<file path="src/rtl/mem_dump_pkg.sv">
// Shared types and default widths for the data-memory dump streamer.
package mem_dump_pkg;

  localparam int DATA_W_DEF = 32;
  localparam int ADDR_W_DEF = 10;
  localparam int CNT_W_DEF  = 11;

  typedef enum logic [1:0] {
    IDLE  = 2'd0,
    READ  = 2'd1,
    DRAIN = 2'd2,
    DONE  = 2'd3
  } state_e;

endpackage

</file>
<file path="src/rtl/mem_dump_streamer_if.sv">
// Memory read port plus outgoing word stream of the dump streamer.
interface mem_dump_streamer_if #(
  parameter int DATA_W = 32,
  parameter int ADDR_W = 10
);
  logic              mem_rd_en;
  logic [ADDR_W-1:0] mem_rd_addr;
  logic [DATA_W-1:0] mem_rd_data;
  logic              out_valid;
  logic              out_ready;
  logic [DATA_W-1:0] out_data;
  logic [ADDR_W-1:0] out_addr;
  logic              out_last;

  modport master (
    output mem_rd_en, mem_rd_addr,
    input  mem_rd_data,
    output out_valid, out_data, out_addr, out_last,
    input  out_ready
  );

  modport slave (
    input  mem_rd_en, mem_rd_addr,
    output mem_rd_data,
    input  out_valid, out_data, out_addr, out_last,
    output out_ready
  );
endinterface

</file>
<file path="src/rtl/mem_dump_fifo2.sv">
// Two-entry FIFO holding words returned from memory until the consumer takes them.
module mem_dump_fifo2 #(
  parameter int W = 43
) (
  input  logic         clk1,
  input  logic         reset,
  input  logic         push,
  input  logic [W-1:0] din,
  input  logic         pop,
  output logic [W-1:0] dout,
  output logic         full,
  output logic         empty,
  output logic [1:0]   cnt
);

  logic [W-1:0] mem_q [2];
  logic [W-1:0] mem_d [2];
  logic         wr_ptr_q, wr_ptr_d;
  logic         rd_ptr_q, rd_ptr_d;
  logic [1:0]   cnt_q, cnt_d;

  // next pointers, occupancy and storage contents
  always_comb begin
    mem_d    = mem_q;
    wr_ptr_d = wr_ptr_q;
    rd_ptr_d = rd_ptr_q;
    cnt_d    = cnt_q + {1'b0, push} - {1'b0, pop};
    if (push) begin
      mem_d[wr_ptr_q] = din;
      wr_ptr_d        = ~wr_ptr_q;
    end
    if (pop) begin
      rd_ptr_d = ~rd_ptr_q;
    end
  end

  // pointer and occupancy registers, flushed on reset
  always_ff @(posedge clk1) begin
    if (reset) begin
      wr_ptr_q <= 1'b0;
      rd_ptr_q <= 1'b0;
      cnt_q    <= 2'd0;
    end else begin
      wr_ptr_q <= wr_ptr_d;
      rd_ptr_q <= rd_ptr_d;
      cnt_q    <= cnt_d;
    end
  end

  // storage needs no reset: it is only visible through a non-empty head
  always_ff @(posedge clk1) begin
    mem_q <= mem_d;
  end

  assign dout  = mem_q[rd_ptr_q];
  assign full  = (cnt_q == 2'd2);
  assign empty = (cnt_q == 2'd0);
  assign cnt   = cnt_q;

endmodule

</file>
<file path="src/rtl/mem_dump_streamer.sv">
// Walks data memory after processor halt, streams words out in address order
// and tracks whether the sequence is non-decreasing (signed).
//
//  state | meaning
//  IDLE  | waiting for halted rising edge
//  READ  | issuing reads, limited to two words held or in flight
//  DRAIN | all reads issued, waiting for the last beat to be accepted
//  DONE  | result valid; a new halted rising edge restarts
module mem_dump_streamer
  import mem_dump_pkg::*;
#(
  parameter int DATA_W = DATA_W_DEF,
  parameter int ADDR_W = ADDR_W_DEF,
  parameter int CNT_W  = CNT_W_DEF
) (
  input  logic                 clk1,
  input  logic                 reset,
  input  logic                 halted,
  input  logic [ADDR_W-1:0]    base_addr,
  input  logic [CNT_W-1:0]     count,
  mem_dump_streamer_if.master  bus,
  output logic                 busy,
  output logic                 done,
  output logic                 sorted_ok,
  output logic [CNT_W-1:0]     inversions
);

  localparam int FW = DATA_W + ADDR_W + 1;

  state_e             state_q, state_d;
  logic               halted_q, halted_d;
  logic [ADDR_W-1:0]  addr_q, addr_d;
  logic [CNT_W-1:0]   remain_q, remain_d;
  logic               pend_q, pend_d;
  logic [ADDR_W-1:0]  pend_addr_q, pend_addr_d;
  logic               pend_last_q, pend_last_d;
  logic [DATA_W-1:0]  prev_q, prev_d;
  logic               have_prev_q, have_prev_d;
  logic               sorted_q, sorted_d;
  logic [CNT_W-1:0]   inv_q, inv_d;

  logic               start, launch, rd_en, pop, last_pop;
  logic [1:0]         fifo_cnt;
  logic               fifo_full, fifo_empty;
  logic [FW-1:0]      fifo_din, fifo_dout;
  logic [DATA_W-1:0]  head_data;
  logic [ADDR_W-1:0]  head_addr;
  logic               head_last;
  logic [2:0]         credit_used;

  assign halted_d = halted;
  assign start    = halted & ~halted_q;
  assign launch   = start & ((state_q == IDLE) | (state_q == DONE));
  assign pop      = ~fifo_empty & bus.out_ready;
  assign {head_last, head_addr, head_data} = fifo_dout;
  assign last_pop = pop & head_last;
  assign fifo_din = {pend_last_q, pend_addr_q, bus.mem_rd_data};

  // the word leaving this cycle frees its slot, which keeps one beat per cycle
  assign credit_used = {1'b0, fifo_cnt} + {2'b00, pend_q} - {2'b00, pop};
  assign rd_en       = (state_q == READ) && (credit_used < 3'd2) && !(fifo_full && !pop);

  mem_dump_fifo2 #(.W(FW)) u_fifo (
    .clk1  (clk1),
    .reset (reset),
    .push  (pend_q),
    .din   (fifo_din),
    .pop   (pop),
    .dout  (fifo_dout),
    .full  (fifo_full),
    .empty (fifo_empty),
    .cnt   (fifo_cnt)
  );

  // FSM state register
  always_ff @(posedge clk1) begin
    if (reset) state_q <= IDLE;
    else       state_q <= state_d;
  end

  // FSM next-state logic; halted edges outside IDLE/DONE are ignored
  always_comb begin
    state_d = state_q;
    case (state_q)
      IDLE, DONE: if (start) state_d = (count == '0) ? DONE : READ;
      READ:       if (rd_en && (remain_q == CNT_W'(1))) state_d = DRAIN;
      DRAIN:      if (last_pop) state_d = DONE;
      default:    state_d = IDLE;
    endcase
  end

  // FSM and stream outputs; the head is masked to zero while nothing is held
  always_comb begin
    busy            = (state_q == READ) || (state_q == DRAIN);
    done            = (state_q == DONE);
    bus.mem_rd_en   = rd_en;
    bus.mem_rd_addr = addr_q;
    bus.out_valid   = ~fifo_empty;
    bus.out_data    = fifo_empty ? '0 : head_data;
    bus.out_addr    = fifo_empty ? '0 : head_addr;
    bus.out_last    = fifo_empty ? 1'b0 : head_last;
    sorted_ok       = sorted_q;
    inversions      = inv_q;
  end

  // read address walk, in-flight tag and order checker
  always_comb begin
    addr_d      = addr_q;
    remain_d    = remain_q;
    pend_d      = rd_en;
    pend_addr_d = addr_q;
    pend_last_d = (remain_q == CNT_W'(1));
    prev_d      = prev_q;
    have_prev_d = have_prev_q;
    sorted_d    = sorted_q;
    inv_d       = inv_q;
    if (launch) begin
      addr_d      = base_addr;
      remain_d    = count;
      sorted_d    = 1'b1;
      inv_d       = '0;
      have_prev_d = 1'b0;
    end
    if (rd_en) begin
      addr_d   = addr_q + ADDR_W'(1);
      remain_d = remain_q - CNT_W'(1);
    end
    if (pop) begin
      if (have_prev_q && ($signed(head_data) < $signed(prev_q))) begin
        sorted_d = 1'b0;
        if (inv_q != '1) inv_d = inv_q + CNT_W'(1);
      end
      prev_d      = head_data;
      have_prev_d = 1'b1;
    end
  end

  // datapath registers
  always_ff @(posedge clk1) begin
    if (reset) begin
      halted_q    <= 1'b0;
      addr_q      <= '0;
      remain_q    <= '0;
      pend_q      <= 1'b0;
      pend_addr_q <= '0;
      pend_last_q <= 1'b0;
      prev_q      <= '0;
      have_prev_q <= 1'b0;
      sorted_q    <= 1'b1;
      inv_q       <= '0;
    end else begin
      halted_q    <= halted_d;
      addr_q      <= addr_d;
      remain_q    <= remain_d;
      pend_q      <= pend_d;
      pend_addr_q <= pend_addr_d;
      pend_last_q <= pend_last_d;
      prev_q      <= prev_d;
      have_prev_q <= have_prev_d;
      sorted_q    <= sorted_d;
      inv_q       <= inv_d;
    end
  end

endmodule
</file>
<file path="src/flat_wrapper.sv">
// flat-port wrapper written by rule: the top's interface ports become plain ports
module mem_dump_streamer_flat import mem_dump_pkg::*;
#(
  parameter int DATA_W = DATA_W_DEF,
  parameter int ADDR_W = ADDR_W_DEF,
  parameter int CNT_W  = CNT_W_DEF
)
  (clk1, reset, halted, base_addr, count, busy, done, sorted_ok, inversions, bus_mem_rd_en, bus_mem_rd_addr, bus_mem_rd_data, bus_out_valid, bus_out_data, bus_out_addr, bus_out_last, bus_out_ready);
  mem_dump_streamer_if #(.DATA_W(DATA_W), .ADDR_W(ADDR_W)) bus_i ();
  input  logic clk1;
  input  logic reset;
  input  logic halted;
  input  logic [ADDR_W-1:0] base_addr;
  input  logic [CNT_W-1:0] count;
  output logic busy;
  output logic done;
  output logic sorted_ok;
  output logic [CNT_W-1:0] inversions;
  output wire logic [$bits(bus_i.mem_rd_en)-1:0] bus_mem_rd_en;
  output wire logic [$bits(bus_i.mem_rd_addr)-1:0] bus_mem_rd_addr;
  input wire logic [$bits(bus_i.mem_rd_data)-1:0] bus_mem_rd_data;
  output wire logic [$bits(bus_i.out_valid)-1:0] bus_out_valid;
  output wire logic [$bits(bus_i.out_data)-1:0] bus_out_data;
  output wire logic [$bits(bus_i.out_addr)-1:0] bus_out_addr;
  output wire logic [$bits(bus_i.out_last)-1:0] bus_out_last;
  input wire logic [$bits(bus_i.out_ready)-1:0] bus_out_ready;
  assign bus_mem_rd_en = bus_i.mem_rd_en;
  assign bus_mem_rd_addr = bus_i.mem_rd_addr;
  assign bus_i.mem_rd_data = bus_mem_rd_data;
  assign bus_out_valid = bus_i.out_valid;
  assign bus_out_data = bus_i.out_data;
  assign bus_out_addr = bus_i.out_addr;
  assign bus_out_last = bus_i.out_last;
  assign bus_i.out_ready = bus_out_ready;
  mem_dump_streamer #(.DATA_W(DATA_W), .ADDR_W(ADDR_W), .CNT_W(CNT_W)) u_core (.clk1(clk1), .reset(reset), .halted(halted), .base_addr(base_addr), .count(count), .bus(bus_i), .busy(busy), .done(done), .sorted_ok(sorted_ok), .inversions(inversions));
endmodule
</file>
<file path="config.mk">
export PLATFORM = asap7
export DESIGN_NAME = mem_dump_streamer_flat
export DESIGN_NICKNAME = d
export VERILOG_FILES = /design/src/rtl/mem_dump_pkg.sv /design/src/rtl/mem_dump_streamer_if.sv /design/src/rtl/mem_dump_fifo2.sv /design/src/rtl/mem_dump_streamer.sv /design/src/flat_wrapper.sv
export SDC_FILE = /design/constraint.sdc
export NUM_CORES = 1
export LEC_CHECK = 0
export BUFFER_PORTS_ARGS = -buffer_cell BUFx2_ASAP7_75t_R
export CAP_MARGIN = 20
export CORE_MARGIN = 1.5
export CORE_UTILIZATION = 34
export CORNER = BC
export DETAILED_ROUTE_END_ITERATION = 7
export SYNTH_ARGS = -nofsm -noshare
export SYNTH_HDL_FRONTEND = slang
export SYNTH_SLANG_ARGS = --single-unit
</file>
<file path="constraint.sdc">
# times in ps, capacitances in fF
create_clock -name clk1 -period 430 [get_ports clk1]
set_clock_uncertainty 20 [all_clocks]
set_input_delay 43 -clock clk1 [delete_from_list [all_inputs] [get_ports clk1]]
set_output_delay 43 -clock clk1 [all_outputs]
set_load 1 [all_outputs]
</file>
Word-level counts from Yosys, hierarchy flattened
Index checks and enable logic that the tools add are counted.
Widths: inputs -> output; s select.
{ "classes": {"addsub": 7, "order_cmp": 5, "n_eq_ne": 9, "n_mux": 27, "bitwise_logic": 11, "n_reduce_logical": 16} }
{ "op_table": {"columns": ["op", "n"], "rows": [
  ["$mux 43", 4],
  ["$bwmux 86", 1],
  ["$mux 11", 6],
  ["$demux 43 s1", 1],
  ["$lt 32x32->1", 1],
  ["$mux 32", 1],
  ["$mux 10", 3],
  ["$add 11x1->11 const B", 1],
  ["$eq 11x1->1 const B", 1],
  ["$logic_not 11->1", 1],
  ["$ne 11x11->1 const B", 1],
  ["$sub 11x1->11 const B", 1],
  ["$add 10x1->10 const B", 1],
  ["$mux 2", 4],
  ["$eq 2x2->1 const B", 3],
  ["$logic_and 1x1->1", 6],
  ["$mux 1", 6],
  ["$pmux 2 s3", 1],
  ["$and 1x1->1", 4],
  ["$ge 2x2->1 const B", 2],
  ["$logic_not 2->1", 2],
  ["$ne 2x1->1 const B", 2],
  ["$not 1->1", 4],
  ["$not 1->2", 2],
  ["other kinds (14)", 16]
]} }
{ "word_totals": {"ff_bits": 171, "inputBits": 57, "output_inout_bits": 69, "word_cells": 91} }

Longest topological paths before layout
Gate-level depths: netlist (run 1).
{ "depth": {"word_depth": 10, "ltp_mapped": 12, "ltp_nobuf": 9} }

Modules after synthesis
Synthesis (run 1) repeated with hierarchy kept, for this count alone.
{ "unflattened": {"hier_cells": 977, "hier_area_um2": 126.044} }
{ "by_module_without_submodules": {"columns": ["mod", "instances", "cells_each", "area_each_um2", "seq_area_each_um2"], "rows": [
  ["mem_dump_streamer", 1, 536, 67.593, 23.620],
  ["mem_dump_fifo2", 1, 441, 58.451, 26.244]
]} }

Worst setup path before layout (run 1)
OpenSTA, ideal clock, no wires.
{ "synth_timing": {"path_kind": "reg2reg", "from": "reg u_core.u_fifo.rd_ptr_q", "to": "reg u_core.inv_q[3] (netlist: u_core.inversions[3])", "setup_time_ps": 15.1, "arrival_time_ps": 306.3, "required_time_ps": 394.9, "setup_slack_ps": 88.6, "stages_incl_launch_ff": 13, "path_buffers": 3, "synth_period_minus_slack_ps": 341.4, "cell_sequence": "DFFHQNx1 > BUFx3 > BUFx3 > NAND2x1 > OA211x2 > MAJx2 > MAJx2 > MAJx2 > OAI21x1 > AND4x1 > BUFx2 > OA211x2 > AO211x2"} }
{ "synth_between": {"elab_chain_cells": 8} }
{ "synth_rtl": {"columns": ["item", "line_no", "source"], "rows": [
  ["start: declaration", "mem_dump_fifo2.sv:19", "logic rd_ptr_q, rd_ptr_d;"],
  ["start signal: assignment", "mem_dump_fifo2.sv:45", "rd_ptr_q <= rd_ptr_d;"],
  ["$not 1->2 (implied by the code)", "mem_dump_fifo2.sv:55", "assign dout = mem_q[rd_ptr_q];"],
  ["$mux 43 (implied by the code) (3 in a row)", "mem_dump_fifo2.sv:55", null],
  ["$lt 32x32->1", "mem_dump_streamer.sv:129", "if (have_prev_q && ($signed(head_data) < $signed(prev_q))) begin"],
  ["$logic_and 1x1->1", "mem_dump_streamer.sv:129", null],
  ["$mux 11", "mem_dump_streamer.sv:129", null],
  ["$mux 11", "mem_dump_streamer.sv:128", "if (pop) begin"],
  ["end signal: assignment", "mem_dump_streamer.sv:161", "inv_q <= inv_d;"],
  ["end: declaration", "mem_dump_streamer.sv:40", "logic [CNT_W-1:0] inv_q, inv_d;"]
]} }
No other way between the ends. The select of a mux whose other input is x is not followed.
A chain may end at the register's enable or synchronous reset.

Worst setup path in the final report (run 1)
{ "layout_timing": {"from": "reg u_core.u_fifo.rd_ptr_q", "to": "reg u_core.inv_q[8] (netlist: u_core.inversions[8])"} }
The elaborated chain is that of the path after synthesis.

==> results.yml, run 1 <==
drt:
  m3_wirelength_um: 1310
  via_per_inst: 6.81
  ant_nets: 0
  drc_errors: 0
  drtIter0Drc: 275
  drt-total-wl_um: 2790
  wl_m4_um: 185
  wl_per_cell_um: 2.01
  vias: 9478
  wirelength_m2_um: 1190
  drtPass1Iterations: 4
worst_hold_path:
  hold-path-cell-count: 5
  min-delay-start: "halted"
  hp-class: "in2reg"
  min_to: "u_core.halted_q"
setup_path:
  reg2reg_from: "u_core.u_fifo.rd_ptr_q"
  r2r_slack_ps: 11
  crit_arrival_ps: 459
  reg2reg_to: "u_core.inversions[8]"
  critPathMaxFanout: 55
  cp.required_ps: 470
  path_class: "reg2reg"
  cp-start-kind: "flop"
  cp-end-kind: "flop"
  r2r.worst_path.cells: 10
sta:
  hold_viol_final: 0
  rsz0062_at_grt: "false"
  slew_headroom: 0.472
  fin_setup_tns_ps: 0
  fmax_mhz: 2390
  drv_slew: 0
  worst_slew_pin_slew_ps: 169
  setup_violations: 0
  timing.final.crit_share: 0.975
  worst_hold_slack_ps: 6.32
  post-route-min-period_ps: 419
synth:
  yosys.area_share.adder: 0.0115
  synthSimpleGateAreaFrac: 0.229
  synth_compound_area_frac: 0.260
  synth-seq-cells: 171
  synth_common_cells: "DFFHQNx1, NOR2x1, AO21x1, INVx1, NAND2x1"
  syn_avg_cell_area_sq_um: 0.129
  yosysTopAreaCell: "DFFHQNx1"
  ys.flop_type: "DFFHQNx1"
  netlist_area_sq_um: 126
  async_reset_ff_frac: 0
  synth_comb_area_leader: "compound AO/OA/AOI/OAI gates"
  yosysSeqAreaShare: 0.396
  synthXorXnorAreaFrac: 0.0371
  syn_inst: 979
  synth_nets: 1036
  synthTopCellsByArea: "DFFHQNx1, NOR2x1, AO21x1"
  synthMostInstantiatedCell: "DFFHQNx1"
  yosys_warnings: 1
  netlist.area_leader.share: 0.396
  ys_types: 37
cts:
  htreeDepth: 4
  cts_tree: "built"
  clkTransAtPathRegs_ps: 15
  cts-buffers-inserted: 17
  cts.sinks: 171
  insertion_delay_ps: 66
  ctsRootBufferMaster: "BUFx4"
  cts_max_path_buffers: 2
  cts_resized: 0
pwr:
  p_total_mw: 3.01
  power_switching_mw: 0.997
  vdd_drop_max_mv: 4.38
  leakage_nw: 100
  power.share.clock: 0.199
  p_comb_frac: 0.435
  p_per_area_nw_per_um2: 19500
  p_sw_frac: 0.331
  power.internal_mw: 2.01
  sequentialPowerShare: 0.366
finish:
  final_cell_count_no_fill: 1392
  fin_area_sq_um: 154
  area_growth_pct: 22.4
  drive_above_1_share: 0.470
  fin_nets: 1296
  fill_cells: 1832
  antenna_cells: 0
global_route:
  grt-ovfl-total: 0
  first_global_vias: 8817
  grt_first_pass_wirelength_um: 4430
  grt_max_degree: 63
  grt_usage: 0.0679
flow_run:
  cap_violations: 0
placed_design:
  placed_cells: 1192
  dp_hpwl_um: 1930
  gp_congestion: 0.534
  io_buffers: 125
  place_area_sq_um: 135
floorplan:
  initial_core_util: 0.347
  dieHeight_um: 22.2
  placementRows: 70
  io_pins: 126
  dieWidth_um: 22.2
  core_sq_um: 363
  fp.dieArea_sq_um: 495
outcome:
  outcome: "complete, no violations"
[cell type report]
class / instances / area [sq um] / area share
Inverter: 83 / 3.65 / 0.0236
Timing Repair Buffer: 303 / 22.4 / 0.145
Sequential cell: 171 / 49.9 / 0.323
Clock inverter: 11 / 1.75 / 0.0113
Clock buffer: 21 / 4.75 / 0.0308
Multi-Input combinational cell: 663 / 67.7 / 0.439
Tap cell: 140 / 4.08 / 0.0265
[registers in the layout, summed over array words and instances (netlist names), 2 cells and up]
signal	cells
u_core.u_fifo.mem_q	86
u_core.prev_q	32
u_core.inversions	11
u_core.remain_q	11
u_core.bus.mem_rd_addr	10
u_core.pend_addr_q	10
u_core.state_q	2
u_core.u_fifo.cnt	2
[routing by layer]
metal / vias up / track usage / share of wire
M7: - / 0 / 0
M1: 3846 / - / -
M6: 0 / 0 / 0
M4: 101 / 0.0186 / 0.066
M3: 422 / 0.130 / 0.47
M5: 0 / 0.0246 / 0.039
M2: 5109 / 0.158 / 0.42
[cells in the final DEF, fill, tap and decap left out, drive strengths merged, types with 2 or more instances in the layout]
cell type,instances
BUF,324
DFFHQN,171
NOR2,114
AO21,100
INV,91
NAND2,77
AND2,66
OA211,61
OA21,60
AND3,27
AOI21,25
XNOR2,22
AO32,17
MAJ,11
OAI21,10
OR4,10
OR3,9
OR2,8
AO221,7
AND4,7
XOR2,7
AO211,6
OR5,3
OA22,3
AOI211,3
CKINVDC,3
AOI22,2
AND5,2
AO22,2
[worst max path at each step]
stage          slack (ps)  depth (start not counted)               endpoint                   start
6_report               11                         10   u_core.inversions[8]  u_core.u_fifo.rd_ptr_q
5_1_grt                 7                         10  u_core.inversions[10]  u_core.u_fifo.rd_ptr_q
4_1_cts                29                         10  u_core.inversions[10]  u_core.u_fifo.rd_ptr_q
3_5_place_dp           30                         10   u_core.inversions[7]  u_core.u_fifo.rd_ptr_q
3_3_place_gp           33                         10  u_core.inversions[10]  u_core.u_fifo.rd_ptr_q
2_1_floorplan          89                         12   u_core.inversions[3]  u_core.u_fifo.rd_ptr_q
[cells by family after synthesis]
family,count (synthesis)
flip-flops,171
AO/OA/AOI/OAI,299
buffers and inverters,145
adder cells (fa/ha/maj),11
XOR/XNOR,29
AND/OR/NAND/NOR,324
[worst max-delay path: stages (launching register included)]
cell and delay [ps]:
DFFHQNx2 64, BUFx6f 28, AND2x2 39, AOI21x1 18, XOR2x2 29, AND4x1 26, AND5x1 30, OAI21x1 13
AND4x1 45, OA211x2 34, AO221x1 23
[power groups by stage]
| stage | sequential (mW) | combinational [mW] | clock [mW] |
|---|---|---|---|
| global placement | 1.13 | 1.22 | 0 |
| finish | 1.10 | 1.31 | 0.599 |
| floorplan | 1.10 | 1.09 | 0 |
| detailed placement | 1.12 | 1.22 | 0 |
| global route | 1.11 | 1.37 | 0.626 |
| CTS | 1.10 | 1.32 | 0.608 |
[timing repair]
action,in CTS,in global routing
setup buffers,0,0
hold buffers,168,0
hold endpoints to repair,99,0
[per-stage QoR]
step / util / worst slack, ps
after floorplan: - / 88.6
after global placement: 0.373 / 33.0
after detailed placement: 0.373 / 29.9
after CTS: 0.424 / 28.9
after global routing: 0.424 / 7.19
final: 0.424 / 10.9
Note: power is estimated with default switching activity, not from simulation.
==> inputs of run 2 (changes only) <==
Settings changed: CELL_PAD_IN_SITES_DETAIL_PLACEMENT set to 1, CELL_PAD_IN_SITES_GLOBAL_PLACEMENT set to 1, PLACE_DENSITY_LB_ADDON set to 0.1.
==> results.yml, run 2 (synthesis results as in run 1) <==
sta:
  drv_slew: 0
  rsz0062_at_grt: "false"
  timing.final.crit_share: 0.932
  setup_violations: 0
  fin_setup_tns_ps: 0
  worst_hold_slack_ps: 7.27
  post-route-min-period_ps: 401
  slew_headroom: 0.616
  fmax_mhz: 2490
  hold_viol_final: 0
  worst_slew_pin_slew_ps: 123
pwr:
  p_per_area_nw_per_um2: 19700
  power.share.clock: 0.201
  sequentialPowerShare: 0.362
  power.internal_mw: 2.03
  power_switching_mw: 1.00
  p_sw_frac: 0.330
  leakage_nw: 100
  p_comb_frac: 0.437
  vdd_drop_max_mv: 5.15
finish:
  drive_above_1_share: 0.472
  fill_cells: 2394
  top_regs: "u_core.u_fifo.mem_q x86, u_core.prev_q x32"
  final_cell_mix: "BUFx2, DFFHQNx1, NOR2x1"
  fin_nets: 1299
  area_growth_pct: 22.5
  final_common_cell: "BUFx2"
  regMostFlops: "u_core.u_fifo.mem_q"
  antenna_cells: 0
  largest_register_ffs: 86
drt:
  vias: 9406
  drtIter0Drc: 184
  drt-total-wl_um: 3100
  drtPass1Iterations: 3
  ant_nets: 0
  wl_per_cell_um: 2.22
  drc_errors: 0
  via_per_inst: 6.74
global_route:
  grt_first_pass_wirelength_um: 4870
  grt_util_m2: 0.172
  first_global_vias: 9283
  grt_max_degree: 70
  grt_usage: 0.0758
  m3_usage: 0.152
  use_m4: 0.0253
  grt.busiest_layer: "M2"
  grt-ovfl-total: 0
cts:
  cts-buffers-inserted: 17
  cts_tree: "built"
  htreeDepth: 4
  cts.sinks: 171
  cts_resized: 0
  clkTransAtPathRegs_ps: 16
  cts_max_path_buffers: 2
  insertion_delay_ps: 66
  ctsRootBufferMaster: "BUFx4"
floorplan:
  dieWidth_um: 22.2
  fp.dieArea_sq_um: 495
  placementRows: 70
  core_sq_um: 363
  dieHeight_um: 22.2
  initial_core_util: 0.347
  io_pins: 126
setup_path:
  startpoint: "u_core.u_fifo.rd_ptr_q"
  critPathMaxFanout: 69
  cp-end-kind: "flop"
  crit_arrival_ps: 442
  path_class: "reg2reg"
  cp.required_ps: 471
  cp-start-kind: "flop"
  reg2reg_from: "u_core.u_fifo.rd_ptr_q"
placed_design:
  gp_congestion: 0.548
  io_buffers: 125
  dp_hpwl_um: 2150
worst_hold_path:
  min-delay-start: "bus_mem_rd_data[6]"
  hp-class: "in2reg"
outcome:
  outcome: "complete, no violations"
flow_run:
  cap_violations: 0
-- run 2: cell type report --
cell class / count / area, sq um / share of cell area
multi-input cells: 663 / 67.7 / 0.439
clock buffers: 24 / 5.22 / 0.0338
inverters: 83 / 3.65 / 0.0236
well taps: 140 / 4.08 / 0.0265
flip-flops and latches: 171 / 49.9 / 0.323
repair buffers: 306 / 22.6 / 0.147
clock inverters: 8 / 1.17 / 0.00756
-- run 2: routing by layer --
metal	routed length (um)	up-vias	part of all wire
M2	1370	5188	0.44
M5	85	0	0.027
M7	0	-	0
M6	0	0	0
M1	-	3854	-
M3	1480	277	0.48
M4	163	87	0.053
-- run 2: path summary, 6_finish.rpt --
path | cells after the start | to | slack [ps]
max | 10 | u_core.inversions[10] | 29
min | 5 | u_core.u_fifo.mem_q[6] | 7
max reg2reg | 10 | u_core.inversions[10] | 29
min reg2reg | 1 | u_core.u_fifo.mem_q[85] | 15
-- run 2: per-stage QoR --
| step | util | instance area, sq um | power [mW] | setup WS [ps] | std cells |
|---|---|---|---|---|---|
| global route | 0.425 | 154 | 3.15 | 14.9 | 1395 |
| detailed placement | 0.373 | 136 | 2.36 | 20.6 | 1195 |
| finish | 0.425 | 154 | 3.04 | 29.1 | 1395 |
| CTS | 0.425 | 154 | 3.06 | 23.7 | 1395 |
| floorplan | - | 126 | 2.19 | 88.6 | 979 |
| global placement | 0.373 | 136 | 2.36 | 26.3 | 1195 |
-- run 2: power by group through the flow --
stage / clock network (mW) / registers [mW] / logic (mW)
after floorplan: 0 / 1.10 / 1.09
after global placement: 0 / 1.12 / 1.24
after detailed placement: 0 / 1.12 / 1.24
after CTS: 0.620 / 1.10 / 1.34
after global routing: 0.637 / 1.11 / 1.40
final: 0.609 / 1.10 / 1.33
-- run 2: timing repair --
action,CTS,global route
setup buffers,0,0
hold buffers,168,0
hold endpoints to repair,100,0
-- run 2: critical path, stage by stage (launching register included) --
cell and delay [ps]:
DFFHQNx2 46, BUFx6f 32, AND2x2 29, AO21x1 25, XNOR2x2 23, OR5x1 40, OR4x1 30, OA211x2 26
AO32x1 53, OA21x2 38, AO32x1 24
